File: config.mk
export PLATFORM = asap7
export DESIGN_NAME = rs_symbol_packer
export DESIGN_NICKNAME = d
export VERILOG_FILES = /design/src/rtl/rs_symbol_packer.sv
export SDC_FILE = /design/constraint.sdc
export NUM_CORES = 1
export LEC_CHECK = 0
export BUFFER_PORTS_ARGS = -buffer_cell BUFx2_ASAP7_75t_R
export CELL_PAD_IN_SITES_DETAIL_PLACEMENT = 0
export CELL_PAD_IN_SITES_GLOBAL_PLACEMENT = 2
export CORE_MARGIN = 0.75
export CORE_UTILIZATION = 45
export CORNER = TC
export CTS_BUF_LIST = BUFx4_ASAP7_75t_R
export CTS_CLUSTER_DIAMETER = 30
export CTS_CLUSTER_SIZE = 25
export DETAILED_ROUTE_END_ITERATION = 12
export HOLD_SLACK_MARGIN = 10.0
export PLACE_DENSITY_LB_ADDON = 0.25
export SLEW_MARGIN = 25
export SYNTH_ARGS = -nofsm -noshare
export SYNTH_HDL_FRONTEND = slang
export SYNTH_SLANG_ARGS = --single-unit
File: constraint.sdc
# times in ps, capacitances in fF
create_clock -name clk -period 580 [get_ports clk]
set_input_delay 116 -clock clk [delete_from_list [all_inputs] [get_ports clk]]
set_output_delay 116 -clock clk [all_outputs]
set_load 0.5 [all_outputs]
File: src/rtl/rs_symbol_packer.sv
// rs_symbol_packer: packs received RS symbols into 128-bit, 16-symbol beats, zero-padding short codewords to 16 beats.
// Optional RS_PACK_LEN_CHECK_EN builds err_len, flagging codewords that reach 256 symbols without sym_last.
module rs_symbol_packer (
    input  logic         clk,
    input  logic         rst_n,
    input  logic [7:0]   sym_in,
    input  logic         sym_valid,
    input  logic         sym_last,
    output logic         sym_ready,
    output logic [127:0] data_out,
    output logic         valid_out,
    output logic [3:0]   beat_idx,
    output logic         cw_last,
    output logic         err_len
);
    localparam logic [0:0] FILL = 1'b0;
    localparam logic [0:0] PAD  = 1'b1;

    logic [0:0]   state;
    logic [3:0]   lane;
    logic [3:0]   beat;
    logic [127:0] asm;
    logic [127:0] merged;
    logic         accept;
    logic         emit;

    assign sym_ready = state == FILL;
    assign accept    = sym_valid && sym_ready;
    assign emit      = accept && (lane == 4'd15 || sym_last);

    always_comb begin
        merged = asm;
        merged[{lane, 3'b000} +: 8] = sym_in;
    end

    always_ff @(posedge clk or negedge rst_n) begin
        if (!rst_n) begin
            state     <= FILL;
            lane      <= 4'd0;
            beat      <= 4'd0;
            asm       <= '0;
            data_out  <= '0;
            valid_out <= 1'b0;
            beat_idx  <= 4'd0;
            cw_last   <= 1'b0;
        end else begin
            valid_out <= 1'b0;
            cw_last   <= 1'b0;
            if (state == FILL) begin
                if (emit) begin
                    data_out  <= merged;
                    valid_out <= 1'b1;
                    beat_idx  <= beat;
                    cw_last   <= beat == 4'd15;
                    beat      <= beat + 4'd1;
                    lane      <= 4'd0;
                    asm       <= '0;
                    if (sym_last && beat != 4'd15)
                        state <= PAD;
                end else if (accept) begin
                    asm  <= merged;
                    lane <= lane + 4'd1;
                end
            // hold PAD one extra cycle so sym_ready rises only after beat 15 is shown
            end else if (cw_last) begin
                state <= FILL;
            end else begin
                data_out  <= '0;
                valid_out <= 1'b1;
                beat_idx  <= beat;
                cw_last   <= beat == 4'd15;
                beat      <= beat + 4'd1;
            end
        end
    end

`ifdef RS_PACK_LEN_CHECK_EN
    always_ff @(posedge clk or negedge rst_n) begin
        if (!rst_n)
            err_len <= 1'b0;
        else
            err_len <= accept && lane == 4'd15 && beat == 4'd15 && !sym_last;
    end
`else
    assign err_len = 1'b0;
`endif

endmodule
File: asap7_excerpts/config.mk
# From asap7/config.mk (excerpt)
# A value set with ?= is a default, which the design's own settings replace.
export DONT_USE_CELLS          = *x1p*_ASAP7* *xp*_ASAP7*
export DONT_USE_CELLS          += SDF* ICG*
export IO_PLACER_H             ?= M4
export IO_PLACER_V             ?= M5
export MIN_ROUTING_LAYER       ?= M2
export MIN_CLK_ROUTING_LAYER   ?= M4
export MAX_ROUTING_LAYER       ?= M7
File: asap7_excerpts/tech.lef
# From asap7/lef/asap7_tech_1x_201209.lef (excerpt)
LAYER M1
  TYPE ROUTING ;
  DIRECTION VERTICAL ;
  PITCH 0.036 ;
  WIDTH 0.018 ;
END M1
LAYER M2
  TYPE ROUTING ;
  DIRECTION HORIZONTAL ;
  WIDTH 0.018 ;
  PITCH 0.045 0.036 ;
END M2
LAYER M3
  TYPE ROUTING ;
  DIRECTION VERTICAL ;
  PITCH 0.036 ;
  WIDTH 0.018 ;
END M3
LAYER M4
  TYPE ROUTING ;
  DIRECTION HORIZONTAL ;
  PITCH 0.048 ;
  WIDTH 0.024 ;
END M4
LAYER M5
  TYPE ROUTING ;
  DIRECTION VERTICAL ;
  PITCH 0.048 ;
  WIDTH 0.024 ;
END M5
LAYER M6
  TYPE ROUTING ;
  DIRECTION HORIZONTAL ;
  PITCH 0.064 ;
  WIDTH 0.032 ;
END M6
LAYER M7
  TYPE ROUTING ;
  DIRECTION VERTICAL ;
  PITCH 0.064 ;
  WIDTH 0.032 ;
  TYPE ROUTING ;
  DIRECTION VERTICAL ;
END M7
# From asap7/lef/asap7sc7p5t_28_R_1x_220121a.lef (excerpt)
SITE asap7sc7p5t
  CLASS CORE ;
  SIZE 0.054 BY 0.270 ;
END asap7sc7p5t
File: asap7_excerpts/setRC.tcl
# From asap7/setRC.tcl (excerpt)
# Resistance in kohm and capacitance in fF, per um of wire. Final timing uses extracted values instead.
set_layer_rc -layer M2 -resistance 4.62311E-02 -capacitance 1.84542E-01
set_layer_rc -layer M3 -resistance 3.63251E-02 -capacitance 1.53955E-01
set_layer_rc -layer M4 -resistance 2.03083E-02 -capacitance 1.89434E-01
set_layer_rc -layer M5 -resistance 1.93005E-02 -capacitance 1.71593E-01
set_layer_rc -layer M6 -resistance 1.18619E-02 -capacitance 1.76146E-01
set_layer_rc -layer M7 -resistance 1.25311E-02 -capacitance 1.47030E-01
set_wire_rc -signal -resistance 3.23151E-02 -capacitance 1.73323E-01
set_wire_rc -clock -resistance 5.13971E-02 -capacitance 1.44549E-01
File: asap7_excerpts/cells.lib
/* Excerpt of the cell library that the flow read, with its values unchanged. Cells: for some kinds
   of gate, the type with the most total area after synthesis of run 1. Some cells of the worst
   setup path after layout of run 1 are included. Some of that path's arcs have their delay table,
   in full. All files have the units and conditions of the first. Other cells, attributes and tables
   are omitted. */
/* asap7/lib/NLDM/asap7sc7p5t_AO_RVT_TT_nldm_211120.lib.gz */
library (asap7sc7p5t_AO_RVT_TT_nldm_211120) {
  delay_model : table_lookup;
  capacitive_load_unit (1,ff);
  leakage_power_unit : "1pW";
  time_unit : "1ps";
  voltage_unit : "1V";
  input_threshold_pct_fall : 50;
  input_threshold_pct_rise : 50;
  nom_temperature : 25;
  nom_voltage : 0.7;
  output_threshold_pct_fall : 50;
  output_threshold_pct_rise : 50;
  slew_lower_threshold_pct_fall : 10;
  slew_lower_threshold_pct_rise : 10;
  slew_upper_threshold_pct_fall : 90;
  slew_upper_threshold_pct_rise : 90;
  operating_conditions (PVT_0P7V_25C) {
    process : 1;
    temperature : 25;
    voltage : 0.7;
  }
  lu_table_template (delay_template_7x7_x1) {
    variable_1 : input_net_transition;
    variable_2 : total_output_net_capacitance;
  }
  cell (AO21x1_ASAP7_75t_R) {
    area : 0.08748;
    leakage_power () {
      value : 121.333;
    }
    pin (Y) {
      direction : output;
      function : "(A1 * A2) + (B)";
    }
    pin (A1) {
      direction : input;
      capacitance : 0.556025;
    }
    pin (A2) {
      direction : input;
      capacitance : 0.57002;
    }
    pin (B) {
      direction : input;
      capacitance : 0.570737;
    }
  }
  cell (AO21x2_ASAP7_75t_R) {
    area : 0.10206;
    pin (Y) {
      direction : output;
      function : "(A1 * A2) + (B)";
      timing () {
        related_pin : "A2";
        timing_sense : positive_unate;
        timing_type : combinational;
        cell_fall (delay_template_7x7_x1) {
          index_1 ("5, 10, 20, 40, 80, 160, 320");
          index_2 ("1.44, 2.88, 5.76, 11.52, 23.04, 46.08, 92.16");
          values ( \
            "23.5354, 26.9824, 32.6931, 42.7599, 61.7633, 99.2473, 173.997", \
            "24.9563, 28.4278, 34.1788, 44.0796, 63.0937, 100.579, 175.328", \
            "28.0026, 31.4617, 37.1796, 47.2686, 66.2733, 103.749, 178.501", \
            "33.9511, 37.398, 43.0959, 53.2107, 72.2346, 109.7, 184.445", \
            "42.598, 46.2892, 52.2381, 62.551, 81.6795, 119.11, 193.843", \
            "54.65, 58.6022, 64.8778, 75.3364, 94.5397, 132.234, 206.941", \
            "71.016, 75.4902, 82.2718, 93.0711, 112.282, 149.605, 224.652" \
          );
        }
      }
    }
    pin (A1) {
      direction : input;
      capacitance : 0.556339;
    }
    pin (A2) {
      direction : input;
      capacitance : 0.5718;
    }
    pin (B) {
      direction : input;
      capacitance : 0.572446;
    }
  }
}
/* asap7/lib/NLDM/asap7sc7p5t_INVBUF_RVT_TT_nldm_220122.lib.gz */
library (asap7sc7p5t_INVBUF_RVT_TT_nldm_211120) {
  lu_table_template (delay_template_7x7_x1) {
    variable_1 : input_net_transition;
    variable_2 : total_output_net_capacitance;
  }
  cell (BUFx3_ASAP7_75t_R) {
    area : 0.08748;
    pin (Y) {
      direction : output;
      function : "A";
      timing () {
        related_pin : "A";
        timing_sense : positive_unate;
        timing_type : combinational;
        cell_fall (delay_template_7x7_x1) {
          index_1 ("5, 10, 20, 40, 80, 160, 320");
          index_2 ("1.44, 2.88, 5.76, 11.52, 23.04, 46.08, 92.16");
          values ( \
            "16.6395, 18.8667, 22.6254, 29.2754, 41.9648, 67.0208, 116.975", \
            "18.3329, 20.5664, 24.3236, 30.9962, 43.6936, 68.7655, 118.733", \
            "22.0225, 24.2364, 27.9728, 34.4761, 47.1618, 72.2073, 122.171", \
            "28.2286, 30.5576, 34.4179, 41.1153, 53.6814, 78.6843, 128.637", \
            "36.802, 39.3076, 43.3931, 50.3196, 63.009, 88.0221, 137.98", \
            "48.5232, 51.374, 55.7983, 62.9923, 75.8811, 100.929, 150.946", \
            "64.3952, 67.6884, 72.6856, 80.5673, 93.6845, 118.575, 168.232" \
          );
        }
      }
    }
    pin (A) {
      direction : input;
      capacitance : 0.62959;
    }
  }
  cell (INVx1_ASAP7_75t_R) {
    area : 0.04374;
    leakage_power () {
      value : 51.1588;
    }
    pin (Y) {
      direction : output;
      function : "!A";
    }
    pin (A) {
      direction : input;
      capacitance : 0.619928;
    }
  }
}
/* asap7/lib/NLDM/asap7sc7p5t_OA_RVT_TT_nldm_211120.lib.gz */
library (asap7sc7p5t_OA_RVT_TT_nldm_211120) {
  cell (OAI22x1_ASAP7_75t_R) {
    area : 0.1458;
    leakage_power () {
      value : 175.944;
    }
    pin (Y) {
      direction : output;
      function : "(!A1 * !A2) + (!B1 * !B2)";
    }
    pin (A1) {
      direction : input;
      capacitance : 1.07027;
    }
    pin (A2) {
      direction : input;
      capacitance : 1.2082;
    }
    pin (B1) {
      direction : input;
      capacitance : 0.978748;
    }
    pin (B2) {
      direction : input;
      capacitance : 1.12179;
    }
  }
}
/* asap7/lib/NLDM/asap7sc7p5t_SEQ_RVT_TT_nldm_220123.lib */
library (asap7sc7p5t_SEQ_RVT_TT_nldm_220123) {
  cell (DFFASRHQNx1_ASAP7_75t_R) {
    area : 0.37908;
    leakage_power () {
      value : 288.555;
    }
    pin (QN) {
      direction : output;
      function : "IQN";
    }
    pin (CLK) {
      direction : input;
      capacitance : 0.462899;
    }
    pin (D) {
      direction : input;
      capacitance : 0.561679;
    }
    pin (RESETN) {
      direction : input;
      capacitance : 0.73979;
    }
    pin (SETN) {
      direction : input;
      capacitance : 1.07945;
    }
    ff (IQN,IQNN) {
      clear : "!SETN";
      clocked_on : "CLK";
      next_state : "!D";
      preset : "!RESETN";
    }
  }
}
/* asap7/lib/NLDM/asap7sc7p5t_SIMPLE_RVT_TT_nldm_211120.lib.gz */
library (asap7sc7p5t_SIMPLE_RVT_TT_nldm_211120) {
  cell (OR3x1_ASAP7_75t_R) {
    area : 0.08748;
    leakage_power () {
      value : 98.7865;
    }
    pin (Y) {
      direction : output;
      function : "(A) + (B) + (C)";
    }
    pin (A) {
      direction : input;
      capacitance : 0.591509;
    }
    pin (B) {
      direction : input;
      capacitance : 0.553062;
    }
    pin (C) {
      direction : input;
      capacitance : 0.553348;
    }
  }
}
# The excerpt's cells in the synthesized netlist of run 1
# synth_cells_by_type
cell	count	area_um2
DFFASRHQNx1	271	102.731
AO21x1	172	15.047
OAI22x1	72	10.498
INVx1	196	8.573
OR3x1	93	8.136
BUFx3	24	2.100
types not in the excerpt (23)	516	50.913
total	1344	197.996

# Slew, load and delay along the final worst setup path of run 1
# Loads are pin plus wire capacitance. Wire resistance can move a delay away from a plain table lookup.
# layout_launch
path_kind	register -> register
launch_clk_at_ps	102.0
# layout_path_arcs
cell	arc	edge_in_out	input_wire_delay_ps	input_transition_ps	output_load_fF	cell_delay_ps
DFFASRHQNx1	CLK -> QN	rise -> fall	0.0	48.2	1.41	70.3
BUFx3	A -> Y	fall -> fall	0.1	27.3	16.25	40.1
OR4x1	B -> Y	fall -> fall	1.5	45.3	1.69	48.3
AO21x2	A2 -> Y	fall -> fall	0.2	21.5	40.94	91.6
BUFx3	A -> Y	fall -> fall	10.4	158.2	40.28	87.3
OAI21x1	A1 -> Y	fall -> rise	14.5	116.0	0.67	29.0
# layout_path_end
arrival_ps	495.3
required_time_ps	659.5
setup_slack_ps	164.2

==> results of run 1 <==
[cell type report]
type                            instances  area [um^2]
Clock buffer                           15         1.53
Clock inverter                          1       0.0729
Fill cell                            2377          217
Inverter                              196         8.57
Multi-Input combinational cell        737         75.8
Sequential cell                       271          103
Tap cell                              154         4.49
Tie cell                              272         11.9
Timing Repair Buffer                  174         13.8
[power groups by stage]
stage	clock network, W	registers (W)	logic, W
floorplan	0	0.000711	0.000522
global placement	0	0.000728	0.000610
detailed placement	0	0.000729	0.000616
CTS	0.000212	0.000712	0.000616
global route	0.000228	0.000722	0.000649
finish	0.000209	0.000713	0.000619
[synth_stat cells (all sizes together) (10+ instances only)]
| master | n |
|---|---|
| DFFASRHQN | 271 |
| INV | 196 |
| AO21 | 172 |
| BUF | 138 |
| OR3 | 93 |
| OAI21 | 89 |
| AND3 | 74 |
| OAI22 | 72 |
| AND4 | 59 |
| AO32 | 42 |
| AND5 | 32 |
| NAND2 | 24 |
| NOR2 | 20 |
| AOI21 | 14 |
| OR2 | 10 |
[per-stage QoR]
step                      utilization [%]  worst slack (ps)  hold WS [ps]
after CTS                            50.1               175          13.2
after floorplan                         -               270          55.3
after detailed placement             49.8               160          57.5
after global placement               49.8               160          57.1
final                                50.3               164          28.4
after global routing                 50.3               155          21.7
[cell families (layout without fill, tap and decap cells)]
| group | Yosys count | count (layout) | share of synthesized area (%) |
|---|---|---|---|
| AOI/OAI and AO/OA | 406 | 406 | 22.5 |
| buffers and inverters | 334 | 386 | 9.79 |
| and+or+nand+nor | 327 | 327 | 15.5 |
| DFF | 271 | 271 | 51.9 |
| xor gates and xnor gates | 4 | 4 | 0.324 |
| other | 2 | 272 | 0.0442 |
[worst paths after layout]
check	start	end	slack (ps)	depth (start not counted)
hold / removal	rst_n	data_out[63]$_DFFE_PN0P_	28	2
max in group asynchronous	rst_n	valid_out$_DFF_PN0_	354	4
setup / recovery	lane[0]$_DFFE_PN0P_	data_out[100]$_DFFE_PN0P_	164	5
setup reg to reg	lane[0]$_DFFE_PN0P_	data_out[100]$_DFFE_PN0P_	164	5
min in group clk	sym_last	state$_DFF_PN0_	37	2
hold reg to reg	asm[86]$_DFFE_PN0P_	asm[86]$_DFFE_PN0P_	56	1
[routing by layer]
metal  vias to the layer above  track usage [%]  wire [um]
M7                           -                0          0
M6                           0                0          0
M5                           0             1.72        103
M4                         142             2.61        530
M3                        1050             23.3       2430
M2                        8215             29.0       1840
M1                        5035                -          -
[registers in the layout, summed over array words and instances (netlist names)]
register	count
beat_idx	4
beat	4
lane	4
state	1
cw_last	1
valid_out	1
data_out	128
asm	128
[worst max-delay path, cell delays in order, from the launching register on]
cell and delay, ps:
DFFASRHQNx1 70, BUFx3 40, OR4x1 48, AO21x2 92
BUFx3 87, OAI21x1 29
==> results_dict.tcl, run 1 <==
set metrics [dict create \
    status "finished clean" \
    vias_per_cell 7.94 \
    nNetsFinal 1678 \
    synth_area_leader_cell "DFFASRHQNx1" \
    grt_overflow_total 0 \
    ios 148 \
    detail_route.wl_per_cell_um 2.69 \
    cts_root_buf "BUFx4" \
    dpl_cell_area_um2 217 \
    coreArea_um2 436 \
    setup-tns-final_ps 0 \
    critPathMaxFanout 38 \
    yosys_most_used_dff "DFFASRHQNx1" \
    synth_cell_types 29 \
    critical_path_class "reg -> reg" \
    stdcell_area_um2 219 \
    worst_pin_slew_ps 214 \
    pwr-share-seq_pct 46.3 \
    hold_buffers 0 \
    ant_nets 0 \
    stdcell_count 1820 \
    place.port_buffers 146 \
    mostFrequentLayoutCells "DFFASRHQNx1, TIEHIx1, INVx1" \
    drt_first_pass_iters 4 \
    dp_cells 1802 \
    yosys-top-cells-area "DFFASRHQNx1, AO21x1, OAI22x1" \
    synth_area_per_cell_um2 0.147 \
    clkTransAtPathRegs_ps 48 \
    crit_path_end_kind "flip-flop" \
    p_sw_share_pct 41.5 \
    required_ps 660 \
    h-tree-depth 1 \
    ys_warn_count 1 \
    die_w_um 22.5 \
    cts.sinks 271 \
    internal-power_w 0.000901 \
    slew_headroom_pct 33.0 \
    synth_seq_cells 271 \
    p_per_area_nw_per_um2 7040 \
    rows 77 \
    rsz0062_at_grt "false" \
    min_period_over_period_pct 71.7 \
    grt_pass1_wl_um 7450 \
    hp-class "in -> async" \
    p_comb_share_pct 40.2 \
    period_minus_slack_ps 416 \
    wl_um 4900 \
    start_kind "flip-flop" \
    clock_path_buffers 3 \
    finalClockSkew_ps 10.9 \
    hold_viol 0 \
    die_area_um2 505 \
    grtUsageTotal_pct 11.5 \
    cts_resized 0 \
    drc_errors 0 \
    pwr-share-clk_pct 13.6 \
    netlist_instances 1344 \
    die_h_um 22.5 \
    ys_seq_area_share_pct 51.9 \
    fmax_mhz 2410 \
    async_flop_share_pct 100 \
    p_sw_w 0.000640 \
    p_total_w 0.00154 \
    cts_setup_buffers 0 \
    area_delta_synth_final_pct 10.6 \
    drt_iter0_markers 419 \
    initial_core_util_pct 45.5 \
    clock_latency_ps 102 \
    arrival_ps 495 \
    ir_drop_uv 1980 \
    routabilityCongestion 0.545 \
    via_count 14400 \
    cts_tree "done" \
    slew_viol_final 0 \
    cap_violations 0 \
    grt_max_degree 129 \
    setup_viol 0 \
    n_antenna_cell 0 \
    leakage_nw 147 \
    grt_pass1_vias 12700 \
    drive_gt1_share_pct 13.2 \
    synth_area_um2 198 \
    numCtsBuffers 14 \
    yosysTopAreaCellShare_pct 51.9 \
    hpwl_um 3190 \
]
Note: power is estimated with default switching activity, not from simulation.
==> inputs of run 2 (changes only) <==
Settings changed: CORE_UTILIZATION 45 to 42.
Clock period 580 ps to 400 ps, I/O delays scaled along.
==> run 2 against run 1 <==
  * Worst hold slack got worse by 6.9 ps
  * Clock-buffer cell count unchanged
  * Flip-flop and latch count unchanged
  * Fmax increased by 12%
  * Critical path type unchanged
  * Largest cell class unchanged
  * Largest power group unchanged
==> results_dict.tcl, run 2 (synthesized netlist as in run 1, its figures left out) <==
set metrics [dict create \
    status "finished clean" \
    finalClockSkew_ps 9.44 \
    hold_viol 0 \
    p_total_w 0.00226 \
    die_area_um2 539 \
    routabilityCongestion 0.581 \
    grt_pass1_wl_um 7480 \
    fmax_mhz 2700 \
    coreArea_um2 468 \
    grt_max_degree 82 \
    cts_resized 0 \
    h-tree-depth 1 \
    ios 148 \
    fillCellCount 2454 \
    area_delta_synth_final_pct 11.7 \
    max_stage_delay_ps 69 \
    hpwl_um 3220 \
    ant_nets 0 \
    crit_chain "BUFx3 -> INVx1 -> BUFx3 -> OR4x1 -> AOI21x1 -> OAI22x1" \
    grtUsageTotal_pct 10.9 \
    initial_core_util_pct 42.3 \
    critPathSlowestCell "OR4x1" \
    numCtsBuffers 14 \
    drive_gt1_share_pct 14.1 \
    rsz0062_at_grt "false" \
    grt_pass1_vias 12800 \
    drt_first_pass_iters 4 \
    leakage_nw 151 \
    top_regs "asm: 128 flops, data_out: 128 flops" \
    startpoint "lane[2]$_DFFE_PN0P_" \
    mostFrequentLayoutCells "DFFASRHQNx1, TIEHIx1, INVx1" \
    drt_iter0_markers 391 \
    required_ps 496 \
    critPathMaxFanout 45 \
    period_minus_slack_ps 370 \
    cts_root_buf "BUFx4" \
    n_antenna_cell 0 \
    min_period_over_period_pct 92.6 \
    die_h_um 23.2 \
    nNetsFinal 1695 \
    arrival_ps 466 \
    worst-path-buf-inv 3 \
    slew_headroom_pct 42.4 \
    start_kind "flip-flop" \
    rows 80 \
    r2r_end "asm[80]$_DFFE_PN0P_" \
    cts_tree "done" \
    cts.sinks 271 \
    critical-path-top-delay-family "buffers and inverters" \
    r2r_cells 6 \
    critical_path_class "reg -> reg" \
    r2r_slack_ps 30 \
    ir_drop_uv 3780 \
    vias_per_cell 7.91 \
    endpoint "asm[80]$_DFFE_PN0P_" \
    die_w_um 23.2 \
    worst_pin_slew_ps 184 \
    place.port_buffers 146 \
    path_depth 6 \
    setup-tns-final_ps 0 \
    cts_setup_buffers 0 \
    wl_um 4990 \
    detail_route.wl_per_cell_um 2.71 \
    grt_overflow_total 0 \
    via_count 14600 \
    setup_viol 0 \
    clkTransAtPathRegs_ps 47 \
    crit_top_cell "BUFx3" \
    hp-class "in -> reg" \
    p_per_area_nw_per_um2 10200 \
    slew_viol_final 0 \
    timing.rr.start "lane[2]$_DFFE_PN0P_" \
    crit_path_end_kind "flip-flop" \
    drc_errors 0 \
    clock_path_buffers 3 \
    hold_buffers 3 \
    clock_latency_ps 102 \
    cap_violations 0 \
]
## run 2: changes by cell type in the layout (fill, tap and decap cells not counted), moves of 3 or more
cell / change
BUFx10: +3
BUFx6f: +4
BUFx2: +4
BUFx3: +5
## run 2: worst min path at each step
stage | start | to | slack (ps) | depth (start not counted)
3_5_place_dp | asm[67]$_DFFE_PN0P_ | asm[67]$_DFFE_PN0P_ | 57 | 1
3_3_place_gp | asm[65]$_DFFE_PN0P_ | asm[65]$_DFFE_PN0P_ | 57 | 1
6_report | sym_in[2] | asm[10]$_DFFE_PN0P_ | 21 | 2
4_1_cts | sym_last | state$_DFF_PN0_ | 13 | 3
5_1_grt | sym_in[2] | asm[10]$_DFFE_PN0P_ | 14 | 2
2_1_floorplan | asm[112]$_DFFE_PN0P_ | asm[112]$_DFFE_PN0P_ | 55 | 1
## run 2: cell type report
type,count,area (um^2),share of cell area [%]
Inverter,196,8.57,3.88
Clock inverter,1,0.0729,0.0330
Tie cell,272,11.9,5.38
Timing Repair Buffer,191,15.9,7.19
Multi-Input combinational cell,737,75.8,34.3
Tap cell,160,4.67,2.11
Sequential cell,271,103,46.5
Clock buffer,15,1.53,0.692
## run 2: metal layers
layer	share of wire [%]	wire length, um	track usage, %	up-vias
M7	0	0	0	-
M6	0	0	0	0
M5	1.8	90	1.31	2
M4	9.6	481	2.33	110
M3	49	2460	21.9	944
M2	39	1960	27.9	8458
M1	-	-	-	5069
## run 2: where the power goes
part	switching, W	internal (W)	total [W]
Clock	0.000237	0.0000705	0.000308
Combinational	0.000552	0.000368	0.000920
Sequential	0.000147	0.000883	0.00103
Total	0.000936	0.00132	0.00226
## run 2: per-stage QoR
stage               hold WS (ps)  instance area [um^2]  std cells  util, %  worst slack, ps
floorplan                   55.3                   210       1614        -              104
global placement            57.0                   219       1820     46.7             54.2
detailed placement          57.2                   219       1820     46.7             48.5
CTS                         13.2                   220       1839     47.1             40.9
global route                13.6                   221       1843     47.3             18.1
finish                      21.4                   221       1843     47.3             29.7
==> inputs of run 3 (changes only) <==
Settings changed: CORE_MARGIN 0.75 to not set, SLEW_MARGIN 25 to not set.
==> run 3 against run 2 <==
  * Non-clock buffer count is 2 lower
  * Final area fell by 0.31%
  * Total power fell by 0.46%
  * Largest cell class unchanged
==> results_dict.tcl, run 3 (synthesized netlist as in run 1, its figures left out) <==
set metrics [dict create \
    drt_iter0_markers 499 \
    drt_first_pass_iters 4 \
    required_ps 479 \
    r2r_slack_ps 26 \
    rows 80 \
    rsz0062_at_grt "false" \
    dp_cells 1821 \
    arrival_ps 453 \
    ios 148 \
    clkTransAtPathRegs_ps 47 \
    critPathMaxFanout 25 \
    period_minus_slack_ps 374 \
    timing.rr.start "lane[0]$_DFFE_PN0P_" \
    initial_core_util_pct 42.3 \
    ir_drop_uv 4850 \
    grtUsageTotal_pct 10.4 \
    finalClockSkew_ps 9.00 \
    dpl_cell_area_um2 219 \
    drc_errors 0 \
    n_antenna_cell 0 \
    r2r_end "asm[49]$_DFFE_PN0P_" \
    holdWs_ps 16.2 \
    hold_viol 0 \
    crit_path_end_kind "flip-flop" \
    grt_pass1_vias 12500 \
    cts_tree "done" \
    p_per_area_nw_per_um2 10200 \
    die_h_um 23.7 \
    start_kind "flip-flop" \
    slew_viol_final 0 \
    via_count 14400 \
    area_delta_synth_final_pct 11.4 \
    endpoint "asm[49]$_DFFE_PN0P_" \
    wl_um 5020 \
    drive_gt1_share_pct 14.0 \
    clock_latency_ps 102 \
    p_total_w 0.00225 \
    nNetsFinal 1693 \
    hp-class "in -> reg" \
    leakage_nw 150 \
    mostFrequentLayoutCells "DFFASRHQNx1, TIEHIx1, INVx1" \
    vias_per_cell 7.82 \
    place.port_buffers 146 \
    ant_nets 0 \
    cap_violations 0 \
    status "finished clean" \
    detail_route.wl_per_cell_um 2.73 \
    clock_path_buffers 3 \
    setup-tns-final_ps 0 \
    hpwl_um 3160 \
    cts_root_buf "BUFx4" \
    h-tree-depth 1 \
    stdcell_area_um2 220 \
    die_w_um 23.7 \
    r2r_cells 5 \
    routabilityCongestion 0.562 \
    coreArea_um2 468 \
    critical_path_class "reg -> reg" \
    grt_pass1_wl_um 7470 \
    cts.sinks 271 \
    startpoint "lane[0]$_DFFE_PN0P_" \
    setup_viol 0 \
    min_period_over_period_pct 93.5 \
    fmax_mhz 2670 \
    slew_headroom_pct 17.1 \
    top_regs "asm: 128 flops, data_out: 128 flops" \
    numCtsBuffers 14 \
    worst_pin_slew_ps 265 \
    grt_overflow_total 0 \
    die_area_um2 562 \
    grt_max_degree 89 \
    stdcell_count 1841 \
]
==> run 3: cell count changes in the layout (fill, tap and decap cells not counted) <==
cell / change
BUFx10: -1
BUFx3: +2
BUFx2: -1
BUFx16f: -1
BUFx12f: -1
==> run 3: repair_timing <==
item | CTS | global route
hold buffers | 3 | 1
setup buffers | 0 | 0
hold endpoints to repair | 29 | 5
resized for setup | 0 | 0
==> run 3: how the worst min path moves through the flow <==
stage                          from                    to  slack, ps  cells after the start
3_3_place_gp    asm[82]$_DFFE_PN0P_   asm[82]$_DFFE_PN0P_         57                      1
3_5_place_dp    asm[75]$_DFFE_PN0P_   asm[75]$_DFFE_PN0P_         57                      1
4_1_cts                    sym_last       state$_DFF_PN0_         13                      3
6_report                   sym_last   lane[2]$_DFFE_PN0P_         16                      4
5_1_grt                    sym_last       state$_DFF_PN0_         10                      3
2_1_floorplan  asm[112]$_DFFE_PN0P_  asm[112]$_DFFE_PN0P_         55                      1
==> run 3: worst max-delay path: stages (launching register included) <==
cell	delay (ps)
DFFASRHQNx1	96
BUFx3	55
AND2x2	67
NAND2x1	50
OR2x2	56
OAI22x1	22
==> run 3: power breakdown <==
group	switching, W	total (W)	internal (W)	leakage, nW
logic	0.000543	0.000908	0.000364	106
registers	0.000150	0.00103	0.000883	42.1
clock network	0.000236	0.000307	0.0000706	1.87
total	0.000930	0.00225	0.00132	150
==> run 3: through the flow <==
| step | worst slack [ps] | utilization (%) |
|---|---|---|
| 6_report | 26.2 | 47.1 |
| 5_1_grt | 17.1 | 47.1 |
| 4_1_cts | 34.8 | 47.1 |
| 3_5_place_dp | 44.2 | 46.7 |
| 3_3_place_gp | 48.7 | 46.7 |
| 2_1_floorplan | 104 | - |
==> run 3: cell type report <==
cell class / instances / area [um^2]
well taps: 160 / 4.67
clock buffers: 15 / 1.53
fillers: 2445 / 247
flip-flops and latches: 271 / 103
repair buffers: 189 / 15.2
multi-input cells: 737 / 75.8
clock inverters: 1 / 0.0729
tie cells: 272 / 11.9
inverters: 196 / 8.57
==> run 3: layer usage <==
layer | vias to the layer above | share of wire (%) | global-route usage [%] | wire [um]
M1 | 5065 | - | - | -
M2 | 8252 | 38 | 25.9 | 1930
M3 | 982 | 50 | 21.4 | 2520
M4 | 101 | 9.3 | 2.21 | 465
M5 | 0 | 2.1 | 1.64 | 108
M6 | 0 | 0 | 0 | 0
M7 | - | 0 | 0 | 0
